### src/rtl/alu_ctrl_seq_pkg.sv
// -----------------------------------------------------------------------------
// alu_ctrl_seq_pkg
// Shared constants for the ID->EX ALU control slice:
//   OP_*      5-bit ALU operation encodings (bit 4 set = M-extension op)
//   ALUOP_*   2-bit coarse op class from the main decoder
//   FUNCT7_*  funct7 patterns that select base / alternate / mul-div ops
// Helpers:
//   base_op() maps funct3 to the base integer op (funct7 = 0000000 meaning)
//   is_div()  tells DIV*/REM* apart from MUL* within the M-extension group
// -----------------------------------------------------------------------------
package alu_ctrl_seq_pkg;

   localparam logic [4:0] OP_AND    = 5'b00000;
   localparam logic [4:0] OP_OR     = 5'b00001;
   localparam logic [4:0] OP_ADD    = 5'b00010;
   localparam logic [4:0] OP_XOR    = 5'b00011;
   localparam logic [4:0] OP_SLL    = 5'b00100;
   localparam logic [4:0] OP_SRL    = 5'b00101;
   localparam logic [4:0] OP_SUB    = 5'b00110;
   localparam logic [4:0] OP_SRA    = 5'b00111;
   localparam logic [4:0] OP_SLT    = 5'b01000;
   localparam logic [4:0] OP_SLTU   = 5'b01001;
   localparam logic [4:0] OP_PASSB  = 5'b01010;
   localparam logic [4:0] OP_MUL    = 5'b10000;
   localparam logic [4:0] OP_MULH   = 5'b10001;
   localparam logic [4:0] OP_MULHSU = 5'b10010;
   localparam logic [4:0] OP_MULHU  = 5'b10011;
   localparam logic [4:0] OP_DIV    = 5'b10100;
   localparam logic [4:0] OP_DIVU   = 5'b10101;
   localparam logic [4:0] OP_REM    = 5'b10110;
   localparam logic [4:0] OP_REMU   = 5'b10111;

   localparam logic [1:0] ALUOP_MEM    = 2'b00;
   localparam logic [1:0] ALUOP_BRANCH = 2'b01;
   localparam logic [1:0] ALUOP_ARITH  = 2'b10;
   localparam logic [1:0] ALUOP_LUI    = 2'b11;

   localparam logic [6:0] FUNCT7_BASE   = 7'b0000000;
   localparam logic [6:0] FUNCT7_ALT    = 7'b0100000;
   localparam logic [6:0] FUNCT7_MULDIV = 7'b0000001;

   // Base integer op selected by funct3 when funct7 carries no modifier.
   function automatic logic [4:0] base_op(input logic [2:0] f3);
      logic [4:0] op;
      case (f3)
         3'b000:  op = OP_ADD;
         3'b001:  op = OP_SLL;
         3'b010:  op = OP_SLT;
         3'b011:  op = OP_SLTU;
         3'b100:  op = OP_XOR;
         3'b101:  op = OP_SRL;
         3'b110:  op = OP_OR;
         default: op = OP_AND;
      endcase
      return op;
   endfunction

   // Within the M group, funct3[2] (op bit 2) separates DIV/REM from MUL.
   function automatic logic is_div(input logic [4:0] op);
      return op[4] && op[2];
   endfunction

endpackage

### src/rtl/alu_ctrl_seq_if.sv
// -----------------------------------------------------------------------------
// alu_ctrl_seq_if
// Request/response bundle between ID (master) and the ALU control stage (slave).
//   flush                       squash held op and EX occupancy
//   in_valid/in_ready           request handshake
//   aluop/funct3/funct7/is_imm  instruction fields to decode
//   out_valid/out_ready         decoded-op handshake toward EX
//   operation/multicycle/illegal decoded result
//   busy                        EX occupied by a multi-cycle op
// -----------------------------------------------------------------------------
interface alu_ctrl_seq_if #(
   parameter int OP_W = 5
);
   logic            flush;
   logic            in_valid;
   logic            in_ready;
   logic [1:0]      aluop;
   logic [2:0]      funct3;
   logic [6:0]      funct7;
   logic            is_imm;
   logic            out_valid;
   logic            out_ready;
   logic [OP_W-1:0] operation;
   logic            multicycle;
   logic            illegal;
   logic            busy;

   modport master (
      output flush, in_valid, aluop, funct3, funct7, is_imm, out_ready,
      input  in_ready, out_valid, operation, multicycle, illegal, busy
   );

   modport slave (
      input  flush, in_valid, aluop, funct3, funct7, is_imm, out_ready,
      output in_ready, out_valid, operation, multicycle, illegal, busy
   );
endinterface

### src/rtl/alu_ctrl_seq_dec.sv
// -----------------------------------------------------------------------------
// alu_ctrl_seq_dec
// Pure combinational decode of aluop/funct3/funct7/is_imm into an ALU op code.
// Ports:
//   aluop, funct3, funct7, is_imm  in   instruction fields
//   operation                      out  OP_W-bit op code (zero-extended)
//   multicycle                     out  op is an M-extension op
//   illegal                        out  encoding not recognised; op forced to ADD
// -----------------------------------------------------------------------------
module alu_ctrl_seq_dec
   import alu_ctrl_seq_pkg::*;
#(
   parameter int OP_W = 5,
   parameter bit EN_M = 1'b1
) (
   input  logic [1:0]      aluop,
   input  logic [2:0]      funct3,
   input  logic [6:0]      funct7,
   input  logic            is_imm,
   output logic [OP_W-1:0] operation,
   output logic            multicycle,
   output logic            illegal
);

   logic [4:0] op5;
   logic       mc;
   logic       ill;
   logic       shift_f3;

   always_comb begin
      op5      = OP_ADD;
      mc       = 1'b0;
      ill      = 1'b0;
      shift_f3 = (funct3 == 3'b001) || (funct3 == 3'b101);

      case (aluop)
         ALUOP_MEM: op5 = OP_ADD;
         ALUOP_BRANCH: begin
            case (funct3[2:1])
               2'b00:   op5 = OP_SUB;
               2'b10:   op5 = OP_SLT;
               2'b11:   op5 = OP_SLTU;
               default: ill = 1'b1;
            endcase
         end
         ALUOP_ARITH: begin
            if (is_imm) begin
               // Only the shift immediates carry meaning in funct7.
               if (!shift_f3 || (funct7 == FUNCT7_BASE)) begin
                  op5 = base_op(funct3);
               end else if ((funct3 == 3'b101) && (funct7 == FUNCT7_ALT)) begin
                  op5 = OP_SRA;
               end else begin
                  ill = 1'b1;
               end
            end else begin
               case (funct7)
                  FUNCT7_BASE: op5 = base_op(funct3);
                  FUNCT7_ALT: begin
                     if (funct3 == 3'b000)      op5 = OP_SUB;
                     else if (funct3 == 3'b101) op5 = OP_SRA;
                     else                       ill = 1'b1;
                  end
                  FUNCT7_MULDIV: begin
                     if (EN_M) begin
                        op5 = {2'b10, funct3};
                        mc  = 1'b1;
                     end else begin
                        ill = 1'b1;
                     end
                  end
                  default: ill = 1'b1;
               endcase
            end
         end
         default: op5 = OP_PASSB;
      endcase

      // Illegal encodings still flow to EX as a harmless ADD for the trap path.
      if (ill) begin
         op5 = OP_ADD;
         mc  = 1'b0;
      end
   end

   assign operation  = OP_W'(op5);
   assign multicycle = mc;
   assign illegal    = ill;

endmodule

### src/rtl/alu_ctrl_seq.sv
// -----------------------------------------------------------------------------
// alu_ctrl_seq
// Registered, handshaked ALU control between ID and EX. Decodes each accepted
// request (latency 1), holds the result until EX takes it, and tracks EX
// occupancy for multi-cycle MUL/DIV ops so that decode stalls while EX is busy.
// Ports:
//   clk    in  clock
//   rst_n  in  asynchronous active-low reset
//   bus    slave side of alu_ctrl_seq_if (handshakes, fields, decoded op, busy)
// -----------------------------------------------------------------------------
module alu_ctrl_seq
   import alu_ctrl_seq_pkg::*;
#(
   parameter int OP_W    = 5,
   parameter bit EN_M    = 1'b1,
   parameter int MUL_LAT = 3,
   parameter int DIV_LAT = 32
) (
   input  logic          clk,
   input  logic          rst_n,
   alu_ctrl_seq_if.slave bus
);

   localparam int MAX_LAT = (MUL_LAT > DIV_LAT) ? MUL_LAT : DIV_LAT;
   localparam int CNT_W   = $clog2(MAX_LAT + 1);
   localparam logic [CNT_W-1:0] MUL_LOAD = CNT_W'(MUL_LAT - 1);
   localparam logic [CNT_W-1:0] DIV_LOAD = CNT_W'(DIV_LAT - 1);

   logic [OP_W-1:0]  dec_op;
   logic             dec_mc;
   logic             dec_ill;

   logic [OP_W-1:0]  op_p1;
   logic             mc_p1;
   logic             ill_p1;
   logic             vld_p1;
   logic [CNT_W-1:0] cnt;

   logic             busy;
   logic             in_rdy;
   logic             accept;
   logic             out_hs;

   alu_ctrl_seq_dec #(
      .OP_W (OP_W),
      .EN_M (EN_M)
   ) u_dec (
      .aluop      (bus.aluop),
      .funct3     (bus.funct3),
      .funct7     (bus.funct7),
      .is_imm     (bus.is_imm),
      .operation  (dec_op),
      .multicycle (dec_mc),
      .illegal    (dec_ill)
   );

   assign busy   = (cnt != '0);
   assign in_rdy = !bus.flush && !busy && (!vld_p1 || bus.out_ready);
   assign accept = bus.in_valid && in_rdy;
   assign out_hs = vld_p1 && bus.out_ready;

   // p0 -> p1: decoded op register, held until EX handshakes.
   always_ff @(posedge clk or negedge rst_n) begin
      if (!rst_n) begin
         vld_p1 <= 1'b0;
         op_p1  <= '0;
         mc_p1  <= 1'b0;
         ill_p1 <= 1'b0;
      end else if (bus.flush) begin
         vld_p1 <= 1'b0;
      end else if (accept) begin
         vld_p1 <= 1'b1;
         op_p1  <= dec_op;
         mc_p1  <= dec_mc;
         ill_p1 <= dec_ill;
      end else if (out_hs) begin
         vld_p1 <= 1'b0;
      end
   end

   // EX occupancy: loaded when a multi-cycle op leaves, counts down to idle.
   // A fresh load wins over the countdown so back-to-back M ops re-arm it.
   always_ff @(posedge clk or negedge rst_n) begin
      if (!rst_n) begin
         cnt <= '0;
      end else if (bus.flush) begin
         cnt <= '0;
      end else if (out_hs && mc_p1) begin
         cnt <= is_div(op_p1[4:0]) ? DIV_LOAD : MUL_LOAD;
      end else if (busy) begin
         cnt <= cnt - CNT_W'(1);
      end
   end

   assign bus.in_ready   = in_rdy;
   assign bus.out_valid  = vld_p1;
   assign bus.operation  = op_p1;
   assign bus.multicycle = mc_p1;
   assign bus.illegal    = ill_p1;
   assign bus.busy       = busy;

endmodule

### src/flat_wrapper.sv
// flat-port wrapper written by rule: the top's interface ports become plain ports
module alu_ctrl_seq_flat import alu_ctrl_seq_pkg::*;
#(
   parameter int OP_W    = 5,
   parameter bit EN_M    = 1'b1,
   parameter int MUL_LAT = 3,
   parameter int DIV_LAT = 32
)
  (clk, rst_n, bus_flush, bus_in_valid, bus_aluop, bus_funct3, bus_funct7, bus_is_imm, bus_out_ready, bus_in_ready, bus_out_valid, bus_operation, bus_multicycle, bus_illegal, bus_busy);
  alu_ctrl_seq_if #(.OP_W(OP_W)) bus_i ();
  input  logic clk;
  input  logic rst_n;
  input wire logic [$bits(bus_i.flush)-1:0] bus_flush;
  input wire logic [$bits(bus_i.in_valid)-1:0] bus_in_valid;
  input wire logic [$bits(bus_i.aluop)-1:0] bus_aluop;
  input wire logic [$bits(bus_i.funct3)-1:0] bus_funct3;
  input wire logic [$bits(bus_i.funct7)-1:0] bus_funct7;
  input wire logic [$bits(bus_i.is_imm)-1:0] bus_is_imm;
  input wire logic [$bits(bus_i.out_ready)-1:0] bus_out_ready;
  output wire logic [$bits(bus_i.in_ready)-1:0] bus_in_ready;
  output wire logic [$bits(bus_i.out_valid)-1:0] bus_out_valid;
  output wire logic [$bits(bus_i.operation)-1:0] bus_operation;
  output wire logic [$bits(bus_i.multicycle)-1:0] bus_multicycle;
  output wire logic [$bits(bus_i.illegal)-1:0] bus_illegal;
  output wire logic [$bits(bus_i.busy)-1:0] bus_busy;
  assign bus_i.flush = bus_flush;
  assign bus_i.in_valid = bus_in_valid;
  assign bus_i.aluop = bus_aluop;
  assign bus_i.funct3 = bus_funct3;
  assign bus_i.funct7 = bus_funct7;
  assign bus_i.is_imm = bus_is_imm;
  assign bus_i.out_ready = bus_out_ready;
  assign bus_in_ready = bus_i.in_ready;
  assign bus_out_valid = bus_i.out_valid;
  assign bus_operation = bus_i.operation;
  assign bus_multicycle = bus_i.multicycle;
  assign bus_illegal = bus_i.illegal;
  assign bus_busy = bus_i.busy;
  alu_ctrl_seq #(.OP_W(OP_W), .EN_M(EN_M), .MUL_LAT(MUL_LAT), .DIV_LAT(DIV_LAT)) u_core (.clk(clk), .rst_n(rst_n), .bus(bus_i));
endmodule
### config.mk
export PLATFORM = asap7
export DESIGN_NAME = alu_ctrl_seq_flat
export DESIGN_NICKNAME = d
export VERILOG_FILES = /design/src/rtl/alu_ctrl_seq_pkg.sv /design/src/rtl/alu_ctrl_seq_if.sv /design/src/rtl/alu_ctrl_seq_dec.sv /design/src/rtl/alu_ctrl_seq.sv /design/src/flat_wrapper.sv
export SDC_FILE = /design/constraint.sdc
export NUM_CORES = 1
export LEC_CHECK = 0
export BUFFER_PORTS_ARGS = -buffer_cell BUFx4_ASAP7_75t_R
export CAP_MARGIN = 15
export CORE_MARGIN = 2
export CORE_UTILIZATION = 49
export CORNER = BC
export CTS_CLUSTER_SIZE = 24
export DETAILED_ROUTE_END_ITERATION = 12
export PLACE_DENSITY = 0.77
export SLEW_MARGIN = 0
export SYNTH_ARGS = -nofsm -noshare
export SYNTH_HDL_FRONTEND = slang
export SYNTH_HIERARCHICAL = 1
export SYNTH_MINIMUM_KEEP_SIZE = 0
export SYNTH_SLANG_ARGS = --single-unit
### constraint.sdc
# times in ps, capacitances in fF
create_clock -name clk -period 180 [get_ports clk]
set_clock_uncertainty 10 [all_clocks]
set_input_delay 36 -clock clk [delete_from_list [all_inputs] [get_ports clk]]
set_output_delay 36 -clock clk [all_outputs]
set_load 0.5 [all_outputs]
Yosys cells after proc, flatten, opt, wreduce, memory -nomap -nowiden
Cells that the tools add are included.
{"block": "totals", "register_bits": 14, "latch_bits": 0, "mem_bits_rw": 0, "rom_bits": 0, "in_bits": 18, "output_inout_bits": 10, "wordCells": 72, "memories": 0}
{"block": "classes", "addsub": 1, "multipliers": 0, "div": 0, "order_cmp": 0, "eq_ne": 12, "n_shift": 0, "muxes": 29, "bitwise": 1, "n_reduce_logical": 24}
{"op": "5-bit case mux with 3 select lines", "count": 2}
{"op": "4-bit case mux with 7 select lines", "count": 1}
{"op": "6-bit two-way mux", "count": 3}
{"op": "5-bit two-way mux", "count": 3}
{"op": "1-bit two-way mux", "count": 13}
{"op": "4-bit case mux with 3 select lines", "count": 1}
{"op": "3-bit == test, second input constant", "count": 3}
{"op": "3-bit two-way mux", "count": 3}
{"op": "7-bit by 1-bit == test with 1-bit output, second input constant", "count": 1}
{"op": "7-bit by 6-bit == test with 1-bit output, second input constant", "count": 1}
{"op": "1-bit logical AND", "count": 7}
{"op": "7-bit logical NOT", "count": 1}
{"op": "2-bit == test, second input constant", "count": 3}
{"op": "3-bit by 2-bit == test with 1-bit output, second input constant", "count": 2}
{"op": "3-bit nonzero test", "count": 2}
{"op": "6-bit nonzero test", "count": 1}
{"op": "6-bit by 1-bit subtractor with 6-bit output, second input constant", "count": 1}
{"op": "1-bit logical NOT", "count": 4}
{"op": "2-bit logical NOT", "count": 2}
{"op": "4-bit two-way mux", "count": 1}
{"op": "1-bit case mux with 2 select lines", "count": 2}
{"op": "3-bit by 1-bit == test with 1-bit output, second input constant", "count": 1}
{"op": "3-bit logical NOT", "count": 1}
{"op": "1-bit logical OR", "count": 3}
{"op": "5 further kinds", "count": 5}

Longest topological paths before layout
Gate-level depths: netlist of the first run.
{"block": "depth", "word_depth": 8, "depth_mapped": 6, "ltp_nobuf": 5}

Modules after synthesis
The synthesis of the first run kept the hierarchy.
{"mod": "alu_ctrl_seq", "n_inst": 1, "cells_per_inst": 69, "area_per_inst_um2": 10.643, "seq_area_each_um2": 5.307}
{"mod": "alu_ctrl_seq_dec", "n_inst": 1, "cells_per_inst": 60, "area_per_inst_um2": 5.817, "seq_area_each_um2": 0.000}

Worst setup path before layout of the first run
OpenSTA, ideal clock, no wires.
{"block": "synth_path", "path_type": "flip-flop to flip-flop", "from": "register u_core.cnt[0]", "to": "register u_core.mc_p1 (netlist: u_core/bus.multicycle)", "setup_ps": 5.2, "arrival_time_ps": 168.8, "t_required_ps": 164.8, "path_slack_ps": -4.0, "path_stages_with_launch": 6, "n_path_buf": 1, "synth_period_minus_slack_ps": 184.0, "cell_sequence": "DFFASRHQNx1 > AND5x2 > AND5x2 > BUFx6f > NOR2x1 > AO21x2"}
{"block": "synth_between", "elab_chain_len": 6}
{"item": "from (decl)", "line_no": "alu_ctrl_seq.sv:37", "rtl": "logic [CNT_W-1:0] cnt;"}
{"item": "from (signal assigned)", "line_no": "alu_ctrl_seq.sv:89", "rtl": "cnt <= is_div(op_p1[4:0]) ? DIV_LOAD : MUL_LOAD;"}
{"item": "from (signal assigned)", "line_no": "alu_ctrl_seq.sv:91", "rtl": "cnt <= cnt - CNT_W'(1);"}
{"item": "6-bit nonzero test", "line_no": "alu_ctrl_seq.sv:57", "rtl": "assign busy = (cnt != '0);"}
{"item": "1-bit logical NOT", "line_no": "alu_ctrl_seq.sv:58", "rtl": "assign in_rdy = !bus.flush && !busy && (!vld_p1 || bus.out_ready);"}
{"item": "1-bit logical AND (2 in a row)", "line_no": "alu_ctrl_seq.sv:58"}
{"item": "1-bit logical AND", "line_no": "alu_ctrl_seq.sv:59", "rtl": "assign accept = bus.in_valid && in_rdy;"}
{"item": "2-bit AND reduction (no source line)"}
{"item": "to (signal assigned)", "line_no": "alu_ctrl_seq.sv:74", "rtl": "mc_p1 <= dec_mc;"}
{"item": "to (decl)", "line_no": "alu_ctrl_seq.sv:34", "rtl": "logic mc_p1;"}
No other way between the ends.
A chain may end at the register's enable or synchronous reset.

Worst setup path in the final report of the first run
{"block": "layout_path", "from": "register u_core.cnt[0]", "to": "output bus_in_ready"}
{"block": "layout_between", "elab_chain_len": 4}
{"item": "6-bit nonzero test", "line_no": "alu_ctrl_seq.sv:57"}
{"item": "1-bit logical NOT", "line_no": "alu_ctrl_seq.sv:58"}
{"item": "1-bit logical AND (2 in a row)", "line_no": "alu_ctrl_seq.sv:58"}
{"item": "to (decl)", "line_no": "flat_wrapper.sv:20", "rtl": "output wire logic [$bits(bus_i.in_ready)-1:0] bus_in_ready;"}
No other way between the ends.

==> summary.md, run 1 <==
| Metric | Value |
|---|---|
| Max_cap viols | `0` |
| Routed WL | `384 um` |
| Placed Area | `22.1 um2` |
| Max FO, Critical Path | `4` |
| RSZ-0062 raised after global routing | `yes` |
| CP Data Arrival Time | `162 ps` |
| Setup violators final | `9` |
| Startpoint Class | `flop` |
| CTS max path bufs | `2` |
| Synth Flop Type | `DFFASRHQNx1` |
| Critical path class | `flop to output pin` |
| R2R Setup Slk | `-5 ps` |
| Power Dens Cells | `30700 nW/um2` |
| Syn Area/Cell | `0.128 um2` |
| Period Utilization, post-route | `1.15` |
| Vias per Instance | `6.15` |
| Most frequent cell after synthesis | `INVx1` |
| Final setup margin | `-27.8 ps` |
| Cell Area, Synth | `16.5 um2` |
| Via count | `1427` |
| Die Area | `95.9 um2` |
| Outcome | `complete, but fails checks` |
| Vias in the first global route | `1406` |
| CP Data Required Time | `134 ps` |
| CP endpoint kind | `output pin` |
| Post-synthesis cell count | `129` |
| Setup TNS | `-67.7 ps` |
| Placer Congestion | `0.515` |
| CTS tree | `done` |
| Dominant cells by area after synthesis | `DFFASRHQNx1 (32%), INVx1 (5.3%), NOR2x1 (5.3%)` |
| Fin area | `23.5 um2` |
| Reg-to-Reg Start | `u_core/cnt[1]` |
| Pre-Repair DR Iteration Count | `4` |
| Core area | `30.9 um2` |
| Actual slew at the worst max-slew pin | `43.8 ps` |
| Final hold viol count | `0` |
| Total chip power | `723 uW` |
| GR Overflow Total | `0` |
| Largest net degree at the start of global routing | `15` |
| R2R depth | `6` |
| Top cell type's share of synthesized area | `0.322` |
| Layout cell share with drive strength beyond 1 | `0.510` |
| Synth async-reset ratio | `1.00` |
| Post-route antenna net violation count | `0` |
| Port Buffer Count | `27` |
| Max transition margin | `0.863` |
| Clock Latency Late Sink | `31 ps` |
| GRT Util Overall | `0.0487` |
| IO Count | `28` |
| Clock transition at the registers of the reported paths | `19 ps` |
| Post-layout util | `0.761` |
| FF-to-FF End | `u_core/bus.illegal` |
| Register bit total from synthesis | `14` |
| Num CTS Buffers | `3` |
| Fin. max-slew vios | `0` |
| Fin crit period | `208 ps` |
| Ant. Diodes | `0` |
| Netlist cell types | `32` |
| First-pass GRT wire length | `637 um` |
| Seq/Total Area, Yosys | `0.322` |
| Initial Utilization | `0.533` |
| CTS sink count | `14` |
| CTS root buffer | `BUFx2` |
| Commonest cells in the netlist | `INVx1 (20), DFFASRHQNx1 (14), NOR2x1 (10)` |
| DR DRC count | `0` |
| Core Rows | `20` |
| NumNets Final | `211` |
| H-tree depth reported by CTS | `1` |
| Area growth syn-to-layout | `42.9%` |
| Leak | `0.0134 uW` |
| Non-Filler Instances | `232` |
| Post-DP HPWL | `313 um` |
| Die height | `9.80 um` |
| Syn. warnings | `34` |
| Die W | `9.80 um` |
| Worst IR Drop VDD | `0.0215 V` |
| Biggest area consumer among synthesized cells | `DFFASRHQNx1` |
| HP Class | `input port to asynchronous set/reset pin` |
| FMAX | `4810 MHz` |
| DR iter-0 viols | `50` |
| # placed instances | `222` |
| Violated checks | `setup timing` |
| DR WL/cell | `1.66 um` |
==> how the worst max path moves through the flow <==
| stage | start | end | slack, ps |
|---|---|---|---|
| floorplan | u_core/cnt[1] | u_core/bus.multicycle | -0.01 |
| detailed placement | bus_funct7[3] | u_core/bus.illegal | -12 |
| global placement | bus_funct7[3] | u_core/bus.illegal | -11 |
| CTS | u_core/cnt[0] | bus_in_ready | -28 |
| global route | u_core/cnt[0] | bus_in_ready | -31 |
| finish | u_core/cnt[0] | bus_in_ready | -28 |
==> flip-flops by register name, summed over array words and instances (netlist names) <==
signal,count
u_core/bus.illegal,1
u_core/bus.out_valid,1
u_core/bus.multicycle,1
u_core/bus.operation,5
u_core/cnt,6
==> power by group <==
part           total (uW)  switching (uW)  internal [uW]
combinational         433             153            280
sequential            203            42.5            161
clock                86.4            39.0           47.4
total                 723             235            488
==> metal layers <==
metal  GRT usage  vias to the layer above  routed length, um  part of all wire
M1             -                      568                  -                 -
M2         0.101                      753                131              0.34
M3        0.0973                       86                194              0.51
M4        0.0199                       20                 37             0.096
M5        0.0186                        0                 21             0.055
M6             0                        0                  0                 0
M7             0                        -                  0                 0
==> worst max-delay path: stages (launching register included) <==
cell and delay [ps]:
DFFASRHQNx1 46, AND5x2 34, AND3x1 21, AND2x2 16, BUFx6f 11
==> final cells by class <==
cell class,instances,area (um2)
clock buffers,4,0.394
flip-flops and latches,14,5.31
multi-input cells,89,10.1
inverters,20,0.875
tie cells,14,0.612
well taps,40,1.17
fillers,167,7.39
repair buffers,51,5.02
==> layout by cell type, fill, tap and decap left out <==
master        n
NOR2x2        6
AO221x1       2
BUFx2         4
OR2x4         1
AO21x2        3
INVx1        20
OR4x1         4
AND3x1        5
XNOR2x2       2
AO21x1        8
AND4x1        3
DFFASRHQNx1  14
OR3x2         2
BUFx4        25
OR5x1         2
AND5x2        2
AND4x2        1
BUFx3        21
BUFx8         1
OR4x2         3
XOR2x2        2
OR2x2         2
AO32x1        1
OAI21x1       1
NOR2x1        4
TIEHIx1      14
AOI211x1      2
BUFx4f        1
OR3x1         6
OA211x2       5
OA21x2        7
OA22x2        1
AND2x2        6
NOR3x1        3
NAND2x1       4
BUFx6f        3
OAI22x1       1
==> through the flow <==
stage / hold WS (ps) / worst slack [ps]
floorplan: 9.10 / -0.0136
global placement: 35.8 / -10.7
detailed placement: 35.9 / -11.6
CTS: 5.54 / -27.8
global route: 4.94 / -31.4
finish: 5.13 / -27.8
==> cell families after synthesis <==
logic type	after synthesis	synth area share
AOI/OAI and AO/OA	31	0.211
buffers and inverters	25	0.0797
DFF	14	0.322
other	1	0.00266
xor gates and xnor gates	4	0.0390
and+or+nand+nor	54	0.345
==> repair_timing <==
item,CTS,global route
hold endpoints to repair,14,0
setup endpoints to repair,2,9
pin swaps,7,2
resized for setup,3,6
hold buffers,1,0
setup buffers,3,2
No activity file was read; power rests on OpenSTA's default activity.
==> run 2: changes to the inputs <==
- BUFFER_PORTS_ARGS: -buffer_cell BUFx4_ASAP7_75t_R -> -buffer_cell BUFx2_ASAP7_75t_R
- REMOVE_ABC_BUFFERS: unset -> 1
==> summary.md, run 2 (same netlist as run 1, synthesis figures left out) <==
| Metric | Value |
|---|---|
| CP max stage cell | `DFFASRHQNx1` |
| CTS max path bufs | `2` |
| Fin. max-slew vios | `0` |
| Max_cap viols | `0` |
| HP Class | `input port to asynchronous set/reset pin` |
| CTS root buffer | `BUFx2` |
| FF-to-FF End | `u_core/cnt[0]` |
| Post-layout util | `0.713` |
| CTS sink count | `14` |
| Non-Filler Instances | `230` |
| GR Overflow Total | `0` |
| Num CTS Buffers | `3` |
| CP Data Required Time | `134 ps` |
| Outcome | `complete, but fails checks` |
| DP Worst Slack | `-7.23 ps` |
| Internal power | `417 uW` |
| Clock Latency Late Sink | `31 ps` |
| Core Rows | `20` |
| DR iter-0 viols | `19` |
| Die W | `9.80 um` |
| R2R Setup Slk | `0.7 ps` |
| H-tree depth reported by CTS | `1` |
| Period Utilization, post-route | `1.15` |
| Cells along the critical path | `AND5x2 > AND3x1 > AND2x2 > BUFx3` |
| Clock transition at the registers of the reported paths | `18 ps` |
| Startpoint Class | `flop` |
| Largest net degree at the start of global routing | `15` |
| Port Buffer Count | `27` |
| Layout cell share with drive strength beyond 1 | `0.474` |
| # placed instances | `223` |
| Max FO, Critical Path | `5` |
| First-pass GRT wire length | `591 um` |
| Placer Congestion | `0.507` |
| Worst IR Drop VDD | `0.0206 V` |
| Clock network fraction of design power | `0.091` |
| GRT Util Overall | `0.0459` |
| Commonest non-fill, non-tap cell in the layout | `BUFx2` |
| Max transition margin | `0.837` |
| Routed WL | `360 um` |
| Max reg flops | `6` |
| Actual slew at the worst max-slew pin | `52.3 ps` |
| Critical path class | `flop to output pin` |
| Power Dens Cells | `28600 nW/um2` |
| CP endpoint kind | `output pin` |
| Reg-to-Reg Start | `u_core/cnt[2]` |
| CP peak stage delay | `45 ps` |
| DR WL/cell | `1.57 um` |
| Initial Utilization | `0.533` |
| Die height | `9.80 um` |
| CTS tree | `done` |
| Switching share of power | `0.339` |
| Area growth syn-to-layout | `33.8%` |
| Via count | `1438` |
| Core area | `30.9 um2` |
| Logic pwr share | `0.599` |
| R2R depth | `6` |
| Fin crit period | `206 ps` |
| Seq pwr share | `0.310` |
| CP startpoint | `u_core/cnt[0]` |
| Commonest cells after routing, fill and taps aside | `BUFx2 (29), BUFx3 (23), INVx1 (20), DFFASRHQNx1 (14), TIEHIx1 (14)` |
| Vias per Instance | `6.25` |
| Post-route antenna net violation count | `0` |
| Ant. Diodes | `0` |
| Violated checks | `setup timing` |
| FMAX | `4850 MHz` |
| Leak | `0.0119 uW` |
| Vias in the first global route | `1293` |
| DR DRC count | `0` |
| Post-DP HPWL | `299 um` |
| Die Area | `95.9 um2` |
| Top reg by flops | `u_core/cnt` |
| Final setup margin | `-26.4 ps` |
| NumNets Final | `210` |
| Setup violators final | `2` |
| IO Count | `28` |
| RSZ-0062 raised after global routing | `yes` |
| Pre-Repair DR Iteration Count | `2` |
| Net switching power | `214 uW` |
| Final hold viol count | `0` |
| CP Data Arrival Time | `160 ps` |
==> run 2: cell types whose count changed in the layout (fill, tap and decap cells not counted) <==
cell and delta:
BUFx2 +25, BUFx4 -25, NOR2x1 +6, NOR2x2 -6
BUFx3 +2, BUFx6f -2, BUFx4f -1, BUFx8 -1
==> run 2: through the flow <==
stage                     TNS (ps)  instance area (um2)  hold slack, ps  total power, uW
after CTS                    -42.3                 21.8            8.73              621
after global placement       -14.1                 21.4            30.5              550
final                        -40.0                 22.0            8.73              631
after global routing         -70.0                 22.0            7.65              657
after floorplan              -3.44                 16.6            9.10              432
after detailed placement     -17.3                 21.4            30.5              554
==> run 2: worst max-delay path by stage <==
stage | endpoint | cells after the start | slack, ps
after global routing | bus_in_ready | 4 | -32
after detailed placement | u_core/bus.illegal | 6 | -7
after global placement | u_core/bus.illegal | 6 | -6
final | bus_in_ready | 4 | -26
after floorplan | u_core/bus.illegal | 3 | -1
after CTS | bus_in_ready | 4 | -28
==> run 2: per-layer routing <==
layer | global-route usage | wire (um)
M2 | 0.0958 | 127
M3 | 0.0894 | 176
M4 | 0.0133 | 31
M5 | 0.0262 | 24
M6 | 0 | 0
M7 | 0 | 0
==> run 2: power groups by stage <==
stage               sequential (uW)  combinational, uW  clock (uW)
floorplan                       202                230           0
global placement                199                351           0
detailed placement              199                354           0
CTS                             196                367        58.0
global route                    199                396        62.8
finish                          195                378        57.6
==> run 2: cell type report <==
class	count	area, um2
Multi-Input combinational cell	89	9.80
Clock buffer	3	0.219
Tap cell	40	1.17
Inverter	20	0.875
Tie cell	14	0.612
Timing Repair Buffer	50	4.05
Sequential cell	14	5.31
Fill cell	181	8.88
==> run 2: timing repair <==
item                       4_1_cts  5_1_grt
hold endpoints to repair        14        0
setup endpoints to repair        2        8
hold buffers                     1        0
pin swaps                        0        5
setup buffers                    1        2
gates resized for setup          2        1
==> run 2: worst max-delay path: cells and delay by family, from the launching register on <==
kind / cells / cell delay, ps
buffers and inverters: 1 / 11
flip-flops: 1 / 45
AND/OR/NAND/NOR: 3 / 73
